<file path="src/rtl/pmod_serial_pkg.sv">
// Shared definitions for the PMOD bit-serial link (transmitter and receiver).
// Holds default frame geometry and the transmitter state encoding.
package pmod_serial_pkg;

    localparam int WORD_W_DEF       = 9;
    localparam int CLKS_PER_BIT_DEF = 2;
    localparam int GAP_BITS_DEF     = 1;

    typedef enum logic [1:0] {
        IDLE  = 2'd0,
        SHIFT = 2'd1,
        GAP   = 2'd2
    } state_t;

endpackage

</file>
<file path="src/rtl/pmod_bit_timer.sv">
// Bit-period phase counter for the PMOD serial transmitter.
// tick marks the last clock of a bit period; half_nxt is the clock-pin level for the coming cycle.
module pmod_bit_timer #(
    parameter int CLKS_PER_BIT = 2
) (
    input  logic i_Clk,
    input  logic i_Rst_L,
    input  logic clr,
    input  logic en,
    output logic tick,
    output logic half_nxt
);

    localparam int PH_W = (CLKS_PER_BIT > 1) ? $clog2(CLKS_PER_BIT) : 1;
    localparam logic [PH_W-1:0] PH_LAST = PH_W'(CLKS_PER_BIT - 1);
    localparam logic [PH_W-1:0] PH_HALF = PH_W'(CLKS_PER_BIT / 2);

    logic [PH_W-1:0] phase_r;
    logic [PH_W-1:0] phase_nxt_s;

    // Next phase: restart on accept, wrap at end of bit period, park at zero when idle
    always_comb begin
        phase_nxt_s = phase_r;
        tick        = 1'b0;
        if (clr) begin
            phase_nxt_s = {PH_W{1'b0}};
        end else if (en) begin
            if (phase_r == PH_LAST) begin
                tick        = 1'b1;
                phase_nxt_s = {PH_W{1'b0}};
            end else begin
                phase_nxt_s = phase_r + PH_W'(1);
            end
        end else begin
            phase_nxt_s = {PH_W{1'b0}};
        end
        half_nxt = (phase_nxt_s >= PH_HALF);
    end

    // Phase register
    always_ff @(posedge i_Clk or negedge i_Rst_L) begin
        if (!i_Rst_L) begin
            phase_r <= {PH_W{1'b0}};
        end else begin
            phase_r <= phase_nxt_s;
        end
    end

endmodule

</file>
<file path="src/rtl/pmod_serial_tx.sv">
// PMOD bit-serial transmitter: accepts a word by valid/ready, shifts it out LSB first
// with a frame strobe on bit 0 and a mid-bit clock, then idles for GAP_BITS bit periods.
module pmod_serial_tx
    import pmod_serial_pkg::*;
#(
    parameter int WORD_W       = WORD_W_DEF,
    parameter int CLKS_PER_BIT = CLKS_PER_BIT_DEF,
    parameter int GAP_BITS     = GAP_BITS_DEF
) (
    input  logic              i_Clk,
    input  logic              i_Rst_L,
    input  logic [WORD_W-1:0] i_Data,
    input  logic              i_Valid,
    output logic              o_Ready,
    output logic              o_Busy,
    output logic              o_Done,
    output logic              o_PMOD_Data,
    output logic              o_PMOD_Frame,
    output logic              o_PMOD_Clk
);

    localparam int BIT_W = (WORD_W > 1) ? $clog2(WORD_W) : 1;
    localparam int GAP_W = (GAP_BITS > 1) ? $clog2(GAP_BITS) : 1;
    localparam logic [BIT_W-1:0] BIT_LAST = BIT_W'(WORD_W - 1);
    localparam logic [GAP_W-1:0] GAP_LAST = GAP_W'((GAP_BITS > 0) ? (GAP_BITS - 1) : 0);
    localparam bit HAS_GAP = (GAP_BITS > 0);

    state_t            state_r, state_nxt_s;
    logic [WORD_W-1:0] shift_r, shift_nxt_s;
    logic [BIT_W-1:0]  bitcnt_r, bitcnt_nxt_s;
    logic [GAP_W-1:0]  gapcnt_r, gapcnt_nxt_s;
    logic              done_nxt_s;
    logic              accept_s;
    logic              tick_s;
    logic              half_nxt_s;
    logic              ready_r, busy_r, done_r, data_r, frame_r, clk_r;

    assign accept_s = i_Valid && ready_r;

    pmod_bit_timer #(
        .CLKS_PER_BIT(CLKS_PER_BIT)
    ) u_bit_timer (
        .i_Clk    (i_Clk),
        .i_Rst_L  (i_Rst_L),
        .clr      (accept_s),
        .en       (state_r != IDLE),
        .tick     (tick_s),
        .half_nxt (half_nxt_s)
    );

    // Next-state, shift register and bit/gap counter logic
    always_comb begin
        state_nxt_s  = state_r;
        shift_nxt_s  = shift_r;
        bitcnt_nxt_s = bitcnt_r;
        gapcnt_nxt_s = gapcnt_r;
        done_nxt_s   = 1'b0;
        case (state_r)
            IDLE: begin
                if (accept_s) begin
                    state_nxt_s  = SHIFT;
                    shift_nxt_s  = i_Data;
                    bitcnt_nxt_s = {BIT_W{1'b0}};
                    gapcnt_nxt_s = {GAP_W{1'b0}};
                end else begin
                    state_nxt_s = IDLE;
                end
            end
            SHIFT: begin
                if (tick_s) begin
                    if (bitcnt_r == BIT_LAST) begin
                        state_nxt_s  = HAS_GAP ? GAP : IDLE;
                        done_nxt_s   = !HAS_GAP;
                        bitcnt_nxt_s = {BIT_W{1'b0}};
                        shift_nxt_s  = {WORD_W{1'b0}};
                    end else begin
                        bitcnt_nxt_s = bitcnt_r + BIT_W'(1);
                        shift_nxt_s  = shift_r >> 1;
                    end
                end else begin
                    state_nxt_s = SHIFT;
                end
            end
            GAP: begin
                if (tick_s) begin
                    if (gapcnt_r == GAP_LAST) begin
                        state_nxt_s  = IDLE;
                        done_nxt_s   = 1'b1;
                        gapcnt_nxt_s = {GAP_W{1'b0}};
                    end else begin
                        gapcnt_nxt_s = gapcnt_r + GAP_W'(1);
                    end
                end else begin
                    state_nxt_s = GAP;
                end
            end
            default: begin
                state_nxt_s  = IDLE;
                shift_nxt_s  = {WORD_W{1'b0}};
                bitcnt_nxt_s = {BIT_W{1'b0}};
                gapcnt_nxt_s = {GAP_W{1'b0}};
            end
        endcase
    end

    // State registers; pins are registered from next-state values so they align with the state
    always_ff @(posedge i_Clk or negedge i_Rst_L) begin
        if (!i_Rst_L) begin
            state_r  <= IDLE;
            shift_r  <= {WORD_W{1'b0}};
            bitcnt_r <= {BIT_W{1'b0}};
            gapcnt_r <= {GAP_W{1'b0}};
            ready_r  <= 1'b1;
            busy_r   <= 1'b0;
            done_r   <= 1'b0;
            data_r   <= 1'b0;
            frame_r  <= 1'b0;
            clk_r    <= 1'b0;
        end else begin
            state_r  <= state_nxt_s;
            shift_r  <= shift_nxt_s;
            bitcnt_r <= bitcnt_nxt_s;
            gapcnt_r <= gapcnt_nxt_s;
            ready_r  <= (state_nxt_s == IDLE);
            busy_r   <= (state_nxt_s != IDLE);
            done_r   <= done_nxt_s;
            data_r   <= (state_nxt_s == SHIFT) && shift_nxt_s[0];
            frame_r  <= (state_nxt_s == SHIFT) && (bitcnt_nxt_s == {BIT_W{1'b0}});
            clk_r    <= (state_nxt_s == SHIFT) && half_nxt_s;
        end
    end

    assign o_Ready      = ready_r;
    assign o_Busy       = busy_r;
    assign o_Done       = done_r;
    assign o_PMOD_Data  = data_r;
    assign o_PMOD_Frame = frame_r;
    assign o_PMOD_Clk   = clk_r;

endmodule

</file>
<file path="config.mk">
export PLATFORM = asap7
export DESIGN_NAME = pmod_serial_tx
export DESIGN_NICKNAME = d
export VERILOG_FILES = /design/src/rtl/pmod_serial_pkg.sv /design/src/rtl/pmod_bit_timer.sv /design/src/rtl/pmod_serial_tx.sv
export SDC_FILE = /design/constraint.sdc
export NUM_CORES = 1
export LEC_CHECK = 0
export BUFFER_PORTS_ARGS = -buffer_cell BUFx2_ASAP7_75t_R
export CORE_MARGIN = 1.2
export CORE_UTILIZATION = 51
export CORNER = BC
export CTS_CLUSTER_DIAMETER = 10
export DETAILED_ROUTE_END_ITERATION = 12
export GPL_TIMING_DRIVEN = 0
export PLACE_DENSITY = 0.86
export SLEW_MARGIN = 5
export SYNTH_ARGS = -nofsm -noshare
export SYNTH_HDL_FRONTEND = slang
export SYNTH_SLANG_ARGS = --single-unit
</file>
<file path="constraint.sdc">
# times in ps, capacitances in fF
create_clock -name i_Clk -period 170 [get_ports i_Clk]
set_input_delay 17 -clock i_Clk [delete_from_list [all_inputs] [get_ports i_Clk]]
set_output_delay 17 -clock i_Clk [all_outputs]
set_load 2 [all_outputs]
</file>
<file path="asap7_excerpts/config.mk">
# Some lines of asap7/config.mk
# A value set with ?= is a default, which the design's own settings replace.
export DONT_USE_CELLS          = *x1p*_ASAP7* *xp*_ASAP7*
export DONT_USE_CELLS          += SDF* ICG*
export MIN_ROUTING_LAYER       ?= M2
export MIN_CLK_ROUTING_LAYER   ?= M4
export MAX_ROUTING_LAYER       ?= M7
</file>
<file path="asap7_excerpts/tech.lef">
# Some lines of asap7/lef/asap7_tech_1x_201209.lef
LAYER M1
  TYPE ROUTING ;
  DIRECTION VERTICAL ;
  PITCH 0.036 ;
  WIDTH 0.018 ;
END M1
LAYER M2
  TYPE ROUTING ;
  DIRECTION HORIZONTAL ;
  WIDTH 0.018 ;
  PITCH 0.045 0.036 ;
END M2
LAYER M3
  TYPE ROUTING ;
  DIRECTION VERTICAL ;
  PITCH 0.036 ;
  WIDTH 0.018 ;
END M3
LAYER M4
  TYPE ROUTING ;
  DIRECTION HORIZONTAL ;
  PITCH 0.048 ;
  WIDTH 0.024 ;
END M4
LAYER M5
  TYPE ROUTING ;
  DIRECTION VERTICAL ;
  PITCH 0.048 ;
  WIDTH 0.024 ;
END M5
LAYER M6
  TYPE ROUTING ;
  DIRECTION HORIZONTAL ;
  PITCH 0.064 ;
  WIDTH 0.032 ;
END M6
LAYER M7
  TYPE ROUTING ;
  DIRECTION VERTICAL ;
  PITCH 0.064 ;
  WIDTH 0.032 ;
  TYPE ROUTING ;
  DIRECTION VERTICAL ;
END M7
# Some lines of asap7/lef/asap7sc7p5t_28_R_1x_220121a.lef
SITE asap7sc7p5t
  CLASS CORE ;
  SIZE 0.054 BY 0.270 ;
END asap7sc7p5t
</file>
<file path="asap7_excerpts/setRC.tcl">
# Some lines of asap7/setRC.tcl
# kohm/um and fF/um, for estimates until the routed wires are extracted.
set_layer_rc -layer M2 -resistance 4.62311E-02 -capacitance 1.84542E-01
set_layer_rc -layer M3 -resistance 3.63251E-02 -capacitance 1.53955E-01
set_layer_rc -layer M4 -resistance 2.03083E-02 -capacitance 1.89434E-01
set_layer_rc -layer M5 -resistance 1.93005E-02 -capacitance 1.71593E-01
set_layer_rc -layer M6 -resistance 1.18619E-02 -capacitance 1.76146E-01
set_layer_rc -layer M7 -resistance 1.25311E-02 -capacitance 1.47030E-01
set_wire_rc -signal -resistance 3.23151E-02 -capacitance 1.73323E-01
set_wire_rc -clock -resistance 5.13971E-02 -capacitance 1.44549E-01
</file>
<file path="asap7_excerpts/cells.lib">
/* An excerpt, not the whole library; the values are those that the flow read. It holds, for a
   selection of cell families, the type with the most total area after synthesis of run 1. It also
   covers part of the worst setup path after synthesis of run 1. Delay tables are given for some
   arcs of that path, cut to the rows and columns near its slews and loads. Where several tables fit
   an arc's edges, the slowest sets its delay; tables that set no delay on this path are left out.
   The other tables are samples, cut to their first index points. Units and nominal conditions, the
   same in each file, are given once. Everything else is left out. */
/* asap7/lib/NLDM/asap7sc7p5t_AO_RVT_FF_nldm_211120.lib.gz */
library (asap7sc7p5t_AO_RVT_FF_nldm_211120) {
  delay_model : table_lookup;
  capacitive_load_unit (1,ff);
  leakage_power_unit : "1pW";
  time_unit : "1ps";
  voltage_unit : "1V";
  input_threshold_pct_fall : 50;
  input_threshold_pct_rise : 50;
  nom_temperature : 0;
  nom_voltage : 0.77;
  output_threshold_pct_fall : 50;
  output_threshold_pct_rise : 50;
  slew_lower_threshold_pct_fall : 10;
  slew_lower_threshold_pct_rise : 10;
  slew_upper_threshold_pct_fall : 90;
  slew_upper_threshold_pct_rise : 90;
  operating_conditions (PVT_0P77V_0C) {
    process : 1;
    temperature : 0;
    voltage : 0.77;
  }
  cell (AO221x1_ASAP7_75t_R) {
    area : 0.1458;
    leakage_power () {
      value : 77.6341;
    }
    pin (Y) {
      direction : output;
      function : "(A1 * A2) + (B1 * B2) + (C)";
      max_capacitance : 46.08;
    }
    pin (A1) {
      direction : input;
      capacitance : 0.524398;
    }
    pin (A2) {
      direction : input;
      capacitance : 0.490212;
    }
    pin (B1) {
      direction : input;
      capacitance : 0.570435;
    }
    pin (B2) {
      direction : input;
      capacitance : 0.537586;
    }
    pin (C) {
      direction : input;
      capacitance : 0.534412;
    }
  }
}
/* asap7/lib/NLDM/asap7sc7p5t_INVBUF_RVT_FF_nldm_220122.lib.gz */
library (asap7sc7p5t_INVBUF_RVT_FF_nldm_211120) {
  lu_table_template (delay_template_7x7_x1) {
    variable_1 : input_net_transition;
    variable_2 : total_output_net_capacitance;
  }
  cell (BUFx6f_ASAP7_75t_R) {
    area : 0.1458;
    pin (Y) {
      direction : output;
      function : "A";
      max_capacitance : 184.32;
      timing () {
        related_pin : "A";
        timing_sense : positive_unate;
        timing_type : combinational;
        cell_fall (delay_template_7x7_x1) {
          index_1 ("5, 10, 20, 40");
          index_2 ("2.88, 5.76, 11.52");
          values ( \
            "11.6621, 13.293, 16.0337", \
            "13.3651, 14.9841, 17.745", \
            "16.4406, 18.0847, 20.795", \
            "20.8547, 22.59, 25.426" \
          );
        }
      }
    }
    pin (A) {
      direction : input;
      capacitance : 1.33316;
    }
  }
  cell (INVx1_ASAP7_75t_R) {
    area : 0.04374;
    leakage_power () {
      value : 32.6162;
    }
    pin (Y) {
      direction : output;
      function : "!A";
      max_capacitance : 46.08;
    }
    pin (A) {
      direction : input;
      capacitance : 0.683716;
    }
  }
}
/* asap7/lib/NLDM/asap7sc7p5t_OA_RVT_FF_nldm_211120.lib.gz */
library (asap7sc7p5t_OA_RVT_FF_nldm_211120) {
  lu_table_template (delay_template_7x7_x1) {
    variable_1 : input_net_transition;
    variable_2 : total_output_net_capacitance;
  }
  cell (OA21x2_ASAP7_75t_R) {
    area : 0.10206;
    pin (Y) {
      direction : output;
      function : "(A1 * B) + (A2 * B)";
      max_capacitance : 92.16;
      timing () {
        related_pin : "B";
        timing_sense : positive_unate;
        timing_type : combinational;
        when : "(A1 * !A2)";
        cell_rise (delay_template_7x7_x1) {
          index_1 ("10, 20, 40");
          index_2 ("1.44, 2.88");
          values ( \
            "17.1387, 19.688", \
            "18.9316, 21.4773", \
            "21.713, 24.3251" \
          );
        }
      }
    }
    pin (A1) {
      direction : input;
      capacitance : 0.618357;
    }
    pin (A2) {
      direction : input;
      capacitance : 0.64849;
    }
    pin (B) {
      direction : input;
      capacitance : 0.636321;
    }
  }
}
/* asap7/lib/NLDM/asap7sc7p5t_SIMPLE_RVT_FF_nldm_211120.lib.gz */
library (asap7sc7p5t_SIMPLE_RVT_FF_nldm_250407) {
  lu_table_template (delay_template_7x7) {
    variable_1 : input_net_transition;
    variable_2 : total_output_net_capacitance;
  }
  cell (AND5x2_ASAP7_75t_R) {
    area : 0.2916;
    pin (Y) {
      direction : output;
      function : "(A * B * C * D * E)";
      max_capacitance : 368.64;
      timing () {
        related_pin : "C";
        timing_sense : positive_unate;
        timing_type : combinational;
        cell_rise (delay_template_7x7) {
          index_1 ("5, 10");
          index_2 ("5.76, 11.52");
          values ( \
            "34.4806, 43.5791", \
            "35.4677, 44.536" \
          );
        }
      }
    }
    pin (A) {
      direction : input;
      capacitance : 1.08663;
    }
    pin (B) {
      direction : input;
      capacitance : 1.0386;
    }
    pin (C) {
      direction : input;
      capacitance : 1.07039;
    }
    pin (D) {
      direction : input;
      capacitance : 1.03709;
    }
    pin (E) {
      direction : input;
      capacitance : 1.02537;
    }
  }
}
/* asap7/lib/NLDM/asap7sc7p5t_SEQ_RVT_FF_nldm_220123.lib */
library (asap7sc7p5t_SEQ_RVT_FF_nldm_220123) {
  lu_table_template (delay_template_7x7) {
    variable_1 : input_net_transition;
    variable_2 : total_output_net_capacitance;
  }
  power_lut_template (passive_power_template_7x1) {
    variable_1 : input_transition_time;
  }
  cell (DFFASRHQNx1_ASAP7_75t_R) {
    area : 0.37908;
    leakage_power () {
      value : 190.671;
    }
    pin (QN) {
      direction : output;
      function : "IQN";
      max_capacitance : 46.08;
      timing () {
        related_pin : "CLK";
        timing_sense : non_unate;
        timing_type : rising_edge;
        cell_fall (delay_template_7x7) {
          index_1 ("5, 10, 20");
          index_2 ("0.72, 1.44");
          values ( \
            "36.5224, 40.4407", \
            "38.0546, 41.9779", \
            "40.8568, 44.7739" \
          );
        }
      }
    }
    pin (CLK) {
      direction : input;
      capacitance : 0.503152;
      internal_power () {
        when : "(!D * !RESETN * !SETN * !QN)";
        rise_power (passive_power_template_7x1) {
          index_1 ("5, 10, 20");
          values ( \
            "0.3345, 0.32966, 0.324972" \
          );
        }
      }
    }
    pin (D) {
      direction : input;
      capacitance : 0.623429;
    }
    pin (RESETN) {
      direction : input;
      capacitance : 0.802909;
    }
    pin (SETN) {
      direction : input;
      capacitance : 1.16446;
    }
    ff (IQN,IQNN) {
      clear : "!SETN";
      clocked_on : "CLK";
      next_state : "!D";
      preset : "!RESETN";
    }
  }
}
</file>
After elaboration in Yosys (flattened, before gate mapping)
Cells that the tools add are included.

Register bits: 23. Bits of input ports: 12. Output and inout port bits: 6. Logic and storage cells: 63.

Add/sub/neg operators: 3. $lt $le $gt $ge: 1. Equality and inequality tests: 7. Mux-type cells: 27. Bitwise logic cells: 2. Reduce and logical (&&, ||, !) cells: 11.

Operators with widths (number): one-hot mux 9 bit (3 select lines) (1); two-way mux 9 bit (2); two-way mux 1 bit (13); two-way mux 4 bit (3); one-hot mux 4 bit (3 select lines) (1); two-way mux 2 bit (4); two-way mux 8 bit (1); != test 2 bit (second input constant) (3); one-hot mux 2 bit (3 select lines) (1); AND reduction 3 bit (2); adder 4 x 1 -> 4 bit (second input constant) (1); equality test 2 x 1 -> 1 bit (second input constant) (2); equality test 4 bit (second input constant) (1); logical AND 1 bit (4); logical NOT 2 bit (2); logical NOT 4 bit (1); nonzero test 2 bit (2); one-hot mux 1 bit (3 select lines) (1); adder 1 bit (second input constant) (2); equality test 2 bit (second input constant) (1); NOT 1 bit (2); >= comparator 1 bit (second input constant) (1).

Longest topological paths before layout
Gate-level depths: netlist of run 1.

Depth after elaboration: 7. Depth in mapped cells: 7. Depth with buffers taken out: 5.

Hierarchy
From an unflattened synthesis of run 1, not the netlist that was laid out.

Cell total of the unflattened synthesis: 109. Area, all modules: 16.125 um2.

By module, submodules not included: pmod_serial_tx (instances 1, cells each 103, area an instance 15.396 um2, sequential area each 7.961 um2); pmod_bit_timer (instances 1, cells each 6, area an instance 0.729 um2, sequential area each 0.379 um2).

Least setup slack after synthesis of run 1
Ideal clock, no wire load.

Kind: flip-flop to flip-flop. Start point: register state_r[0]. End point: register frame_r (netlist: o_PMOD_Frame). Arrival: 162.6 ps. Data required time: 155.1 ps. Path slack: -7.6 ps. Cell stages (with the launch flop): 8. Buffers on the path: 2. Clock period less this slack: 177.6 ps. Cells stage by stage: DFFASRHQNx1 > BUFx6f > INVx6 > AO31x2 > OA21x2 > BUFx6f > OA21x2 > AND5x2.

Longest elaborated chain between the ends: 7. Elaborated cells on any way between the ends: 16. Classes of those cells: 3 x eq/ne; 9 x mux; 4 x reduce/logical.

RTL lines: from (decl) (line pmod_serial_tx.sv:28) `state_t state_r, state_nxt_s;`; from (signal assigned) (line pmod_serial_tx.sv:120) `state_r <= state_nxt_s;`; nonzero test 2 bit (line pmod_serial_tx.sv:46) `.en (state_r != IDLE),`; two-way mux 1 bit (line pmod_bit_timer.sv:27) `end else if (en) begin`; two-way mux 1 bit (line pmod_bit_timer.sv:25) `if (clr) begin`; two-way mux 2 bit (tied with other cells) (line pmod_serial_tx.sv:85) `if (tick_s) begin`; one-hot mux 2 bit (3 select lines) or one-hot mux 4 bit (3 select lines) (tied branches) (line pmod_serial_tx.sv:58) `case (state_r)`; equality test 2 x 1 -> 1 bit or logical NOT 4 bit (tied branches) (line pmod_serial_tx.sv:128) `frame_r <= (state_nxt_s == SHIFT) && (bitcnt_nxt_s == {BIT_W{1'b0}});`; logical AND 1 bit (*) (line pmod_serial_tx.sv:128); to (signal assigned) (line pmod_serial_tx.sv:128); to (decl) (line pmod_serial_tx.sv:36) `logic ready_r, busy_r, done_r, data_r, frame_r, clk_r;`.

Mark *: on every way between the ends. The rest lies on a longest branch, timed or not. A chain may end at the register's enable or synchronous reset.

Final worst setup path of run 1
Start point: register bitcnt_r[1]. End point: register frame_r (netlist: o_PMOD_Frame).

Longest elaborated chain between the ends: 6. Elaborated cells on any way between the ends: 12. Classes of those cells: 1 x add/sub; 2 x eq/ne; 7 x mux; 2 x reduce/logical.

RTL lines: from (decl) (line pmod_serial_tx.sv:30) `logic [BIT_W-1:0] bitcnt_r, bitcnt_nxt_s;`; from (signal assigned) (line pmod_serial_tx.sv:111) `bitcnt_r <= {BIT_W{1'b0}};`; from (signal assigned) (line pmod_serial_tx.sv:122) `bitcnt_r <= bitcnt_nxt_s;`; adder 4 x 1 -> 4 bit or equality test 4 bit (tied branches) (line pmod_serial_tx.sv:77, pmod_serial_tx.sv:71); two-way mux 4 bit or two-way mux 2 bit (tied branches) (line pmod_serial_tx.sv:71) `if (bitcnt_r == BIT_LAST) begin`; two-way mux 4 bit or two-way mux 2 bit (tied branches) (line pmod_serial_tx.sv:70) `if (tick_s) begin`; one-hot mux 4 bit (3 select lines) or one-hot mux 2 bit (3 select lines) (tied branches) (line pmod_serial_tx.sv:58); logical NOT 4 bit or equality test 2 x 1 -> 1 bit (tied branches) (line pmod_serial_tx.sv:128); logical AND 1 bit (*) (line pmod_serial_tx.sv:128).

Marked as above.

Cells and area after synthesis of run 1, for the excerpt's cell types
Instances and area: DFFASRHQNx1 (number 22, area 8.340 um2); INVx1 (number 24, area 1.050 um2); AO221x1 (number 7, area 1.021 um2); OA21x2 (number 7, area 0.714 um2); BUFx6f (number 3, area 0.437 um2); AND5x2 (number 1, area 0.292 um2); other types (23) (number 47, area 4.768 um2); total (number 111, area 16.621 um2).

Slew, load and delay along the worst setup path after synthesis of run 1
Ideal clock, no wire load.

Kind: flip-flop to flip-flop. Launch clock arrival: 0.0 ps.

Arcs: DFFASRHQNx1 (pins CLK->QN, transitions rise->fall, input slew 0.0 ps, fanout 1, output load 1.33 fF, cell delay 38.3 ps, arrival at the output 38.3 ps); BUFx6f (pins A->Y, transitions fall->fall, input slew 18.3 ps, fanout 8, output load 8.79 fF, cell delay 19.0 ps, arrival at the output 57.3 ps); INVx6 (pins A->Y, transitions fall->rise, input slew 11.1 ps, fanout 5, output load 4.77 fF, cell delay 7.1 ps, arrival at the output 64.4 ps); AO31x2 (pins B->Y, transitions rise->rise, input slew 8.1 ps, fanout 3, output load 1.84 fF, cell delay 19.0 ps, arrival at the output 83.4 ps); OA21x2 (pins B->Y, transitions rise->rise, input slew 10.9 ps, fanout 1, output load 1.33 fF, cell delay 17.1 ps, arrival at the output 100.5 ps); BUFx6f (pins A->Y, transitions rise->rise, input slew 9.0 ps, fanout 10, output load 10.59 fF, cell delay 16.6 ps, arrival at the output 117.1 ps); OA21x2 (pins A2->Y, transitions rise->rise, input slew 14.0 ps, fanout 2, output load 1.75 fF, cell delay 18.2 ps, arrival at the output 135.3 ps); AND5x2 (pins C->Y, transitions rise->rise, input slew 9.6 ps, fanout 1, output load 0.62 fF, cell delay 27.3 ps, arrival at the output 162.6 ps).

Arrival: 162.6 ps. Data required time: 155.1 ps. Path slack: -7.6 ps.

==> run summary, run 1 <==
M2 wire length - 103 microns
clock transition at the registers of the reported paths - 29 ps
P&R area growth vs syn - 36.41%
crit path max fanout - 6
Logic pwr share - 57.5%
gr usage total - 6.372%
Initial DRT Pass Iterations - 2
# rows - 20
grt ovf - 0
Net Sw Power - 0.4156 mW
first-pass GRT wire length - 562 microns
Place WS - -8.997 ps
Post-DP HPWL - 209.5 microns
min Tclk post-route - 175.0 ps
H-tree Lvls - 1
share of cells above drive strength 1 - 42.78%
clock latency on the worst-skew pair - 36 ps
die area - 65.74 sq um
pin count of the biggest net entering global routing - 22
fmax - 5.716 GHz
delay-heaviest family, CP - simple AND/OR/NAND/NOR gates
ys async rst share - 100.0%
WP data required - 193 ps
clk buf depth - 2
Final Max Tran Viols - 0
Post-synth top flop - DFFASRHQNx1
Via density - 6.000
Max VDD drop - 0.02206 V
initial core utilization - 54.81%
total number of vias - 1320
Crit-path slowest cell - DFFASRHQNx1
Routed WL per cell - 1.509 microns
final worst-path cycle share - 102.9%
CTS Buf Count - 3
DRC Markers - 0
top post-synthesis cells by area - DFFASRHQNx1, INVx1, AO221x1
fillers - 121
clock sinks - 22
Hold/Removal Path Class - primary input to asynchronous set/reset pin
Clk pwr share - 8.7%
number of diodes - 0
switching share of total power - 39.51%
crit path kind - flip-flop to flip-flop
cells on worst reg2reg path - 4
internal power - 0.6363 mW
vias in the first global route - 1218
critical path capture point type - flip-flop
P_leak - 10.87 nW
Die H - 8.108 microns
CP Buf/Inv Count - 0
1st-iter DRT viols - 46
Avg Cell Area, Syn - 0.1497 sq um
ANT nets after route - 0
power share of the sequential group - 33.8%
worst setup margin - -4.962 ps
maxcap violations - 0
flop-to-flop setup slack - -5 ps
RePlAce Congestion - 0.4825
core area - 30.33 sq um
I/O Buffers - 16
RSZ-0062 raised after global routing - true
Nets - 193
Setup-failing EPs final - 2
Post-Route WL - 332 microns
M3 Routed Length - 171 microns
worst slew pin tran - 69.99 ps
WHS - 1.622 ps
CTS tree - built
Final Hold Viols - 0
final design utilization - 74.76%
synthesized area - 16.62 sq um
Seq cells post-synth - 22
CP peak stage delay - 58 ps
Post-Synthesis Cells - 111
power per cell area - 46390 mW/mm^2
CP cell instances - AND4x2 > OR4x1 > OA21x2 > AND5x2
Top Layer Used - M5
area share of the largest cell type after synthesis - 50.18%
YS warnings - 1
worst r2r src - bitcnt_r[1]$_DFF_PN0_
area leader, netlist - DFFASRHQNx1
outcome - finished with violations
CTS Root Cell - BUFx2
CP Launch Type - flip-flop
Die X - 8.108 microns
Netlist cell types - 29
violated checks - negative setup slack
Clock Skew - 3.273 ps
sequential cell area fraction in the yosys report - 50.18%
Relative slew margins - 78.13%
R2R Path End - o_PMOD_Frame$_DFF_PN0_
M4 routed WL - 41 microns
Ports - 18
CP arrival - 198 ps
cell type report:
class / count / area (sq um) / share of cell area (%)
timing repair buffer: 45 / 3.630 / 16.01
clock inverter: 1 / 0.07290 / 0.3215
clock buffer: 3 / 0.2187 / 0.9646
tap: 40 / 1.166 / 5.145
multi-input combinational: 58 / 6.648 / 29.32
buffer: 3 / 0.3791 / 1.672
inverter: 26 / 1.254 / 5.531
tie: 22 / 0.9623 / 4.244
sequential: 22 / 8.340 / 36.78
metal layers:
layer	vias up	track usage, %
M6	0	0
M4	15	1.415
M5	0	2.519
M7	-	0
M2	709	14.31
M1	487	-
M3	109	12.89
cell usage after synthesis, types with 2 or more instances:
library cell / n
AO221x1: 7
INVx1: 24
NAND2x1: 2
AO21x1: 4
OR2x2: 2
OR3x1: 5
BUFx6f: 3
NOR2x1: 10
OA21x2: 7
OA211x2: 2
AND3x1: 5
DFFASRHQNx1: 22
OR4x1: 2
kinds of logic (layout without fill, tap and decap cells):
logic type             after synthesis  count (layout)  share of synthesized area [%]
other                                1              22                         0.2632
buffers and inverters               30              78                          10.61
AOI/OAI and AO/OA                   25              25                          18.68
DFF                                 22              22                          50.18
and+or+nand+nor                     33              33                          20.26
what timing repair did:
action	in CTS	in global routing
setup buffers	12	4
gates resized for setup	4	1
hold buffers	13	0
hold endpoints to repair	31	0
endpoints found under the setup margin	4	10
pin swaps	5	7
layout by cell type, fill, tap and decap left out, types with 2 or more instances in the layout:
cell type,n
DFFASRHQNx1,22
AND3x1,4
TIEHIx1,22
AO221x1,7
BUFx3,15
NAND2x1,2
INVx3,2
OR4x1,2
NOR2x1,10
BUFx2,32
OR2x2,2
OA211x2,2
AO21x2,2
OR3x1,5
INVx1,23
OA21x2,7
AO21x1,2
BUFx6f,4
stage by stage:
| step | cells | total power [mW] | area, sq um | setup TNS, ps |
|---|---|---|---|---|
| finish | 220 | 1.052 | 22.67 | -6.024 |
| global route | 220 | 1.088 | 22.67 | -14.27 |
| detailed placement | 188 | 0.8472 | 19.87 | -17.98 |
| CTS | 217 | 1.036 | 22.45 | -3.742 |
| floorplan | 132 | 0.7724 | 17.54 | -3.006 |
| global placement | 188 | 0.8341 | 19.87 | -12.93 |
tightest hold or removal path: stages:
cell and delay [ps]:
BUFx2 10, BUFx2 11, BUFx2 11, BUFx2 13
sequential cells by signal, indices dropped and copies added, names as in the netlist:
name,cells
o_PMOD_Frame,1
shift_r,9
u_bit_timer.phase_r,1
o_Ready,1
o_Done,1
bitcnt_r,4
o_Busy,1
o_PMOD_Clk,1
o_PMOD_Data,1
state_r,2
worst max-delay path by stage:
stage | startpoint | to | slack, ps | depth (start not counted)
3_3_place_gp | state_r[0]$_DFF_PN0_ | o_PMOD_Frame$_DFF_PN0_ | -7 | 7
3_5_place_dp | state_r[0]$_DFF_PN0_ | o_PMOD_Frame$_DFF_PN0_ | -9 | 7
5_1_grt | bitcnt_r[1]$_DFF_PN0_ | o_PMOD_Frame$_DFF_PN0_ | -7 | 4
6_report | bitcnt_r[1]$_DFF_PN0_ | o_PMOD_Frame$_DFF_PN0_ | -5 | 4
2_1_floorplan | state_r[0]$_DFF_PN0_ | o_PMOD_Frame$_DFF_PN0_ | -3 | 7
4_1_cts | state_r[0]$_DFF_PN0_ | o_PMOD_Frame$_DFF_PN0_ | -4 | 7
power groups by stage:
stage               registers [mW]  clock network [mW]  logic [mW]
floorplan                    0.355                   0       0.417
global route                 0.360              0.0978       0.630
finish                       0.356              0.0912       0.605
global placement             0.360                   0       0.474
detailed placement           0.363                   0       0.484
CTS                          0.355              0.0918       0.589
Note: power is estimated with default switching activity, not from simulation.
==> run 2: changes to the inputs <==
- ABC_AREA: default -> 1
- CORE_UTILIZATION: 51 -> 40
- PLACE_DENSITY: 0.86 -> 0.73
==> run 2 against run 1 <==
Net effect:
- the flow now finishes without violations
- global-route usage fell by 1.3 points
- largest power group unchanged
- design area rose by 1.6%
- cell count rose by 2.3%
- clock skew fell by 0.11 ps
- synthesized area rose by 1.9%
- worst setup slack improved by 6.5 ps
==> run summary, run 2 <==
DRC Markers - 0
Overall Power - 0.8895 mW
number of diodes - 0
cells on worst reg2reg path - 7
Post-DP HPWL - 213.7 microns
area post-placement - 20.44 sq um
sequential cell area fraction in the yosys report - 49.23%
gr usage total - 5.036%
switching share of total power - 42.40%
top post-synthesis cells by area - DFFASRHQNx1, AO22x1, INVx1
critical path capture point type - flip-flop
largest register by flop count - shift_r
P_leak - 11.28 nW
ANT nets after route - 0
die area - 79.35 sq um
Post-Route WL - 301 microns
clock sinks - 22
P&R area growth vs syn - 35.97%
Clk pwr share - 12.4%
cell total after placement - 201
initial core utilization - 42.46%
Logic pwr share - 55.0%
RSZ-0062 raised after global routing - true
max reg flops - 9
CP peak stage delay - 55 ps
commonest non-fill, non-tap cell in the layout - BUFx2
Max VDD drop - 0.009339 V
Via density - 5.271
Avg Cell Area, Syn - 0.1448 sq um
Post-Synthesis Cells - 117
most frequent cells in the layout - BUFx2, DFFASRHQNx1, TIEHIx1, INVx1, BUFx3
Crit-path slowest cell - DFFASRHQNx1
CP Launch Type - flip-flop
Die H - 8.908 microns
area share of the largest cell type after synthesis - 49.23%
Ports - 18
Post-synth top flop - DFFASRHQNx1
grt ovf - 0
Setup-failing EPs final - 0
Clock Skew - 3.159 ps
Hold Crit Start - i_Valid
R2R Path End - o_PMOD_Data$_DFF_PN0_
CP arrival - 195 ps
largest registers - shift_r (9), bitcnt_r (4), state_r (2)
delay-heaviest family, CP - simple AND/OR/NAND/NOR gates
WP data required - 196 ps
H-tree Lvls - 1
ys async rst share - 100.0%
RePlAce Congestion - 0.4747
Net Sw Power - 0.3772 mW
fmax - 5.935 GHz
worst-case hold path end point - u_bit_timer.phase_r$_DFF_PN0_
CP Buf/Inv Count - 2
pin count of the biggest net entering global routing - 15
core area - 39.91 sq um
synth cell count leaders - INVx1, DFFASRHQNx1, NAND2x1, NOR2x1
maxcap violations - 0
min Tclk post-route - 168.5 ps
crit path max fanout - 9
synthesized area - 16.94 sq um
Routed WL per cell - 1.338 microns
Hold/Removal Path Class - primary input to flip-flop
Initial DRT Pass Iterations - 2
CTS Root Cell - BUFx2
crit path kind - flip-flop to flip-flop
clock latency on the worst-skew pair - 35 ps
flop-to-flop setup slack - 1 ps
total number of vias - 1186
Final Cell Area - 23.04 sq um
outcome - complete, no violations
first-pass GRT wire length - 505 microns
clk buf depth - 2
CTS Buf Count - 3
Non-Filler Instances - 225
CP cell instances - BUFx3 > NAND2x2 > OR2x2 > INVx3 > AOI22x1 > NAND2x2 > AND2x2
crit-path most repeated cell - NAND2x2
CTS tree - built
internal power - 0.5123 mW
Final Hold Viols - 0
final design utilization - 57.73%
vias in the first global route - 1156
fillers - 191
worst slew pin tran - 47.03 ps
top-count cell post-synth - INVx1
Seq cells post-synth - 22
area leader, netlist - DFFASRHQNx1
Netlist cell types - 21
# rows - 23
YS warnings - 1
power per cell area - 38610 mW/mm^2
I/O Buffers - 17
Final Max Tran Viols - 0
Die X - 8.908 microns
power share of the sequential group - 32.6%
Nets - 192
Worst Hold Path Cells - 3
clock transition at the registers of the reported paths - 28 ps
Relative slew margins - 85.30%
final worst-path cycle share - 99.12%
worst r2r src - state_r[0]$_DFF_PN0_
1st-iter DRT viols - 33
share of cells above drive strength 1 - 36.31%
run 2: cell count changes after synthesis, sizes merged, moves of 5 or more:
cell / before / now
OAI21: 0 / 6
NAND2: 3 / 12
OA21: 7 / 0
OR3: 5 / 0
AO22: 0 / 9
AO221: 7 / 0
AOI21: 1 / 7
run 2: cell type report:
class,count,area (sq um),share of cell area [%]
flip-flops and latches,22,8.340,36.20
multi-input cells,68,7.742,33.61
repair buffers,36,2.872,12.47
well taps,46,1.341,5.823
inverters,26,1.298,5.633
tie cells,22,0.9623,4.177
clock buffers,4,0.3937,1.709
plain buffers,1,0.08748,0.3797
run 2: cell families after synthesis:
group | Yosys count | share of synthesized area [%]
AO/OA/AOI/OAI | 31 | 21.00
AND/OR/NAND/NOR | 35 | 20.83
XOR/XNOR | 1 | 0.9466
buffers and inverters | 27 | 7.745
other | 1 | 0.2582
flip-flops | 22 | 49.23
run 2: power by group through the flow:
| stage | registers (mW) | logic, mW | clock network (mW) |
|---|---|---|---|
| floorplan | 0.293 | 0.337 | 0 |
| global placement | 0.295 | 0.386 | 0 |
| detailed placement | 0.297 | 0.392 | 0 |
| CTS | 0.288 | 0.431 | 0.112 |
| global route | 0.294 | 0.515 | 0.118 |
| finish | 0.290 | 0.489 | 0.110 |
run 2: layer usage:
layer | GRT usage (%) | wire (microns) | vias up
M1 | - | - | 471
M7 | 0 | 0 | -
M3 | 10.52 | 160 | 51
M4 | 0.9906 | 17 | 16
M5 | 3.368 | 22 | 0
M2 | 9.769 | 101 | 648
M6 | 0 | 0 | 0
run 2: how the worst max path moves through the flow:
stage,startpoint,to,slack [ps],cells after the start
after detailed placement,o_Ready$_DFF_PN1_,o_PMOD_Data$_DFF_PN0_,-12,7
after floorplan,o_Ready$_DFF_PN1_,o_PMOD_Data$_DFF_PN0_,-3,7
after global routing,state_r[0]$_DFF_PN0_,o_PMOD_Data$_DFF_PN0_,-4,7
after global placement,o_Ready$_DFF_PN1_,o_PMOD_Data$_DFF_PN0_,-10,7
final,state_r[0]$_DFF_PN0_,o_PMOD_Data$_DFF_PN0_,1,7
after CTS,state_r[1]$_DFF_PN0_,o_PMOD_Frame$_DFF_PN0_,0.9,7
run 2: worst register-to-register path: stages, from the launching register on:
cell and delay [ps]:
DFFASRHQNx1 55, BUFx3 20, NAND2x2 12, OR2x2 25, INVx3 11, AOI22x1 13, NAND2x2 10, AND2x2 15
run 2: stage by stage:
stage / setup TNS, ps / worst slack [ps] / hold slack (ps)
6_report: 0 / 1.496 / 3.172
5_1_grt: -7.712 / -4.363 / 1.407
4_1_cts: 0 / 0.8909 / 1.351
3_5_place_dp: -93.60 / -11.69 / 28.85
3_3_place_gp: -74.81 / -10.22 / 28.50
2_1_floorplan: -2.506 / -2.506 / -8.792
run 2: repair_timing:
action,4_1_cts,5_1_grt
setup endpoints to repair,14,12
gates cloned,0,1
endpoints found under the hold margin,24,0
resized for setup,2,10
setup buffers,8,5
hold buffers,6,0
pin swaps,3,7
==> run 3: changes to the inputs <==
- ABC_AREA: 1 -> default
- PLACE_DENSITY: 0.73 -> 0.71
- clock period: 170 -> 160 ps (I/O delays scaled with it)
==> run 3 against run 2 <==
Net effect:
- the run now ends with negative setup slack unresolved
- non-clock buffer count grew 15
- worst setup slack lost 8.8 ps
- first-iteration DRC count rose by 39%
- sequential power is 29% higher
- maximum frequency increased by 0.69%
- critical path depth shrank 1
- critical path type unchanged
- largest cell class unchanged
- largest power group unchanged
==> run summary, run 3 (synthesis results as in run 1) <==
outcome - finished with violations
violated checks - negative setup slack
Hold Crit Start - i_Data[8]
pin count of the biggest net entering global routing - 18
gr usage total - 5.344%
CP arrival - 191 ps
Multi-input gate area - 6.707 sq um
max reg flops - 9
Relative slew margins - 82.29%
power per cell area - 50080 mW/mm^2
Nets - 197
CTS tree - built
worst slew pin tran - 56.68 ps
Via density - 5.642
WP data required - 184 ps
share of cells above drive strength 1 - 44.26%
min Tclk post-route - 167.3 ps
critical path capture point type - flip-flop
Overall Power - 1.179 mW
most frequent cells in the layout - BUFx2, INVx1, DFFASRHQNx1, TIEHIx1, BUFx3
CP Buf/Inv Count - 2
H-tree Lvls - 1
worst r2r src - o_Ready$_DFF_PN1_
final worst-path cycle share - 104.6%
Routed WL per cell - 1.424 microns
fmax - 5.976 GHz
total number of vias - 1292
number of diodes - 0
# rows - 23
clk buf depth - 2
clock transition at the registers of the reported paths - 27 ps
vias in the first global route - 1201
maxcap violations - 0
DRC Markers - 0
CTS Buf Count - 3
setup_tns - -26.80 ps
Initial DRT Pass Iterations - 4
commonest non-fill, non-tap cell in the layout - BUFx2
register area - 8.340 sq um
crit-path most repeated cell - OA21x2
initial core utilization - 42.00%
CP cell instances - INVx3 > AOI21x1 > BUFx3 > OA21x2 > OA21x2 > AND5x2
largest register by flop count - shift_r
I/O Buffers - 16
worst-case hold path end point - shift_r[8]$_DFFE_PN0P_
R2R Path End - o_PMOD_Frame$_DFF_PN0_
ANT nets after route - 0
Die H - 8.846 microns
delay-heaviest family, CP - flip-flops
Crit-path slowest cell - DFFASRHQNx1
die area - 78.25 sq um
CTS Root Cell - BUFx2
crit path max fanout - 6
Clock Skew - 3.374 ps
RePlAce Congestion - 0.4736
flop-to-flop setup slack - -7 ps
Hold/Removal Path Class - primary input to flip-flop
RSZ-0062 raised after global routing - true
CP peak stage delay - 49 ps
Max VDD drop - 0.01376 V
P_leak - 11.70 nW
Setup-failing EPs final - 9
clock latency on the worst-skew pair - 35 ps
Worst Hold Path Cells - 3
Ports - 18
Final Max Tran Viols - 0
core area - 39.57 sq um
worst setup margin - -7.348 ps
Die X - 8.846 microns
grt ovf - 0
1st-iter DRT viols - 46
first-pass GRT wire length - 537 microns
largest registers - shift_r (9), bitcnt_r (4), state_r (2)
fillers - 197
crit path kind - flip-flop to flip-flop
CP Launch Type - flip-flop
Post-Route WL - 326 microns
Post-DP HPWL - 205.4 microns
P&R area growth vs syn - 41.67%
clock sinks - 22
cells on worst reg2reg path - 6
Final Hold Viols - 0
run 3: worst max-delay path by stage:
stage                                  startpoint                     end  slack (ps)  cells after the start
global placement             state_r[0]$_DFF_PN0_  o_PMOD_Frame$_DFF_PN0_         -18                      7
finish                          o_Ready$_DFF_PN1_  o_PMOD_Frame$_DFF_PN0_          -7                      6
detailed placement  u_bit_timer.phase_r$_DFF_PN0_  o_PMOD_Frame$_DFF_PN0_         -19                      5
floorplan                    state_r[0]$_DFF_PN0_  o_PMOD_Frame$_DFF_PN0_         -13                      7
CTS                         bitcnt_r[0]$_DFF_PN0_  o_PMOD_Frame$_DFF_PN0_         -10                      5
global route                    o_Ready$_DFF_PN1_  o_PMOD_Frame$_DFF_PN0_         -12                      6
run 3: metrics by stage:
step / instances / worst slack, ps / instance area (sq um) / utilization [%] / hold slack [ps]
finish: 229 / -7.348 / 23.55 / 59.51 / 3.393
global route: 229 / -12.12 / 23.55 / 59.51 / 1.536
CTS: 226 / -10.04 / 23.12 / 58.44 / 2.635
detailed placement: 194 / -19.42 / 20.19 / 51.03 / 27.88
global placement: 194 / -17.75 / 20.19 / 51.03 / 27.75
floorplan: 132 / -13.01 / 17.69 / - / -9.792
run 3: report_power, final:
part | total, mW | internal [mW] | switching (mW)
Clock | 0.0857 | 0.0258 | 0.0599
Sequential | 0.374 | 0.310 | 0.0641
Combinational | 0.719 | 0.394 | 0.325
run 3: metal layers:
layer  track usage, %  wire length, microns
M7                  0                     0
M6                  0                     0
M5              2.317                    17
M4              1.481                    29
M3              11.13                   167
M2              11.05                   111
run 3: worst reg2reg max path: stages, from the launching register on:
cell         delay, ps
DFFASRHQNx1         49
INVx3               12
AOI21x1             13
BUFx3               19
OA21x2              18
OA21x2              17
AND5x2              29
run 3: repair_timing:
item	in CTS	in global routing
resized for setup	4	5
gates cloned	0	0
pin swaps	6	6
hold endpoints to repair	31	0
hold buffers	12	0
endpoints found under the setup margin	13	14
setup buffers	17	5
run 3: final cells by class:
| type | instances | share of cell area [%] |
|---|---|---|
| flip-flops and latches | 22 | 35.42 |
| multi-input cells | 58 | 28.48 |
| repair buffers | 50 | 19.07 |
| well taps | 46 | 5.697 |
| inverters | 26 | 5.325 |
| tie cells | 22 | 4.087 |
| plain buffers | 2 | 0.9907 |
| clock buffers | 3 | 0.9288 |
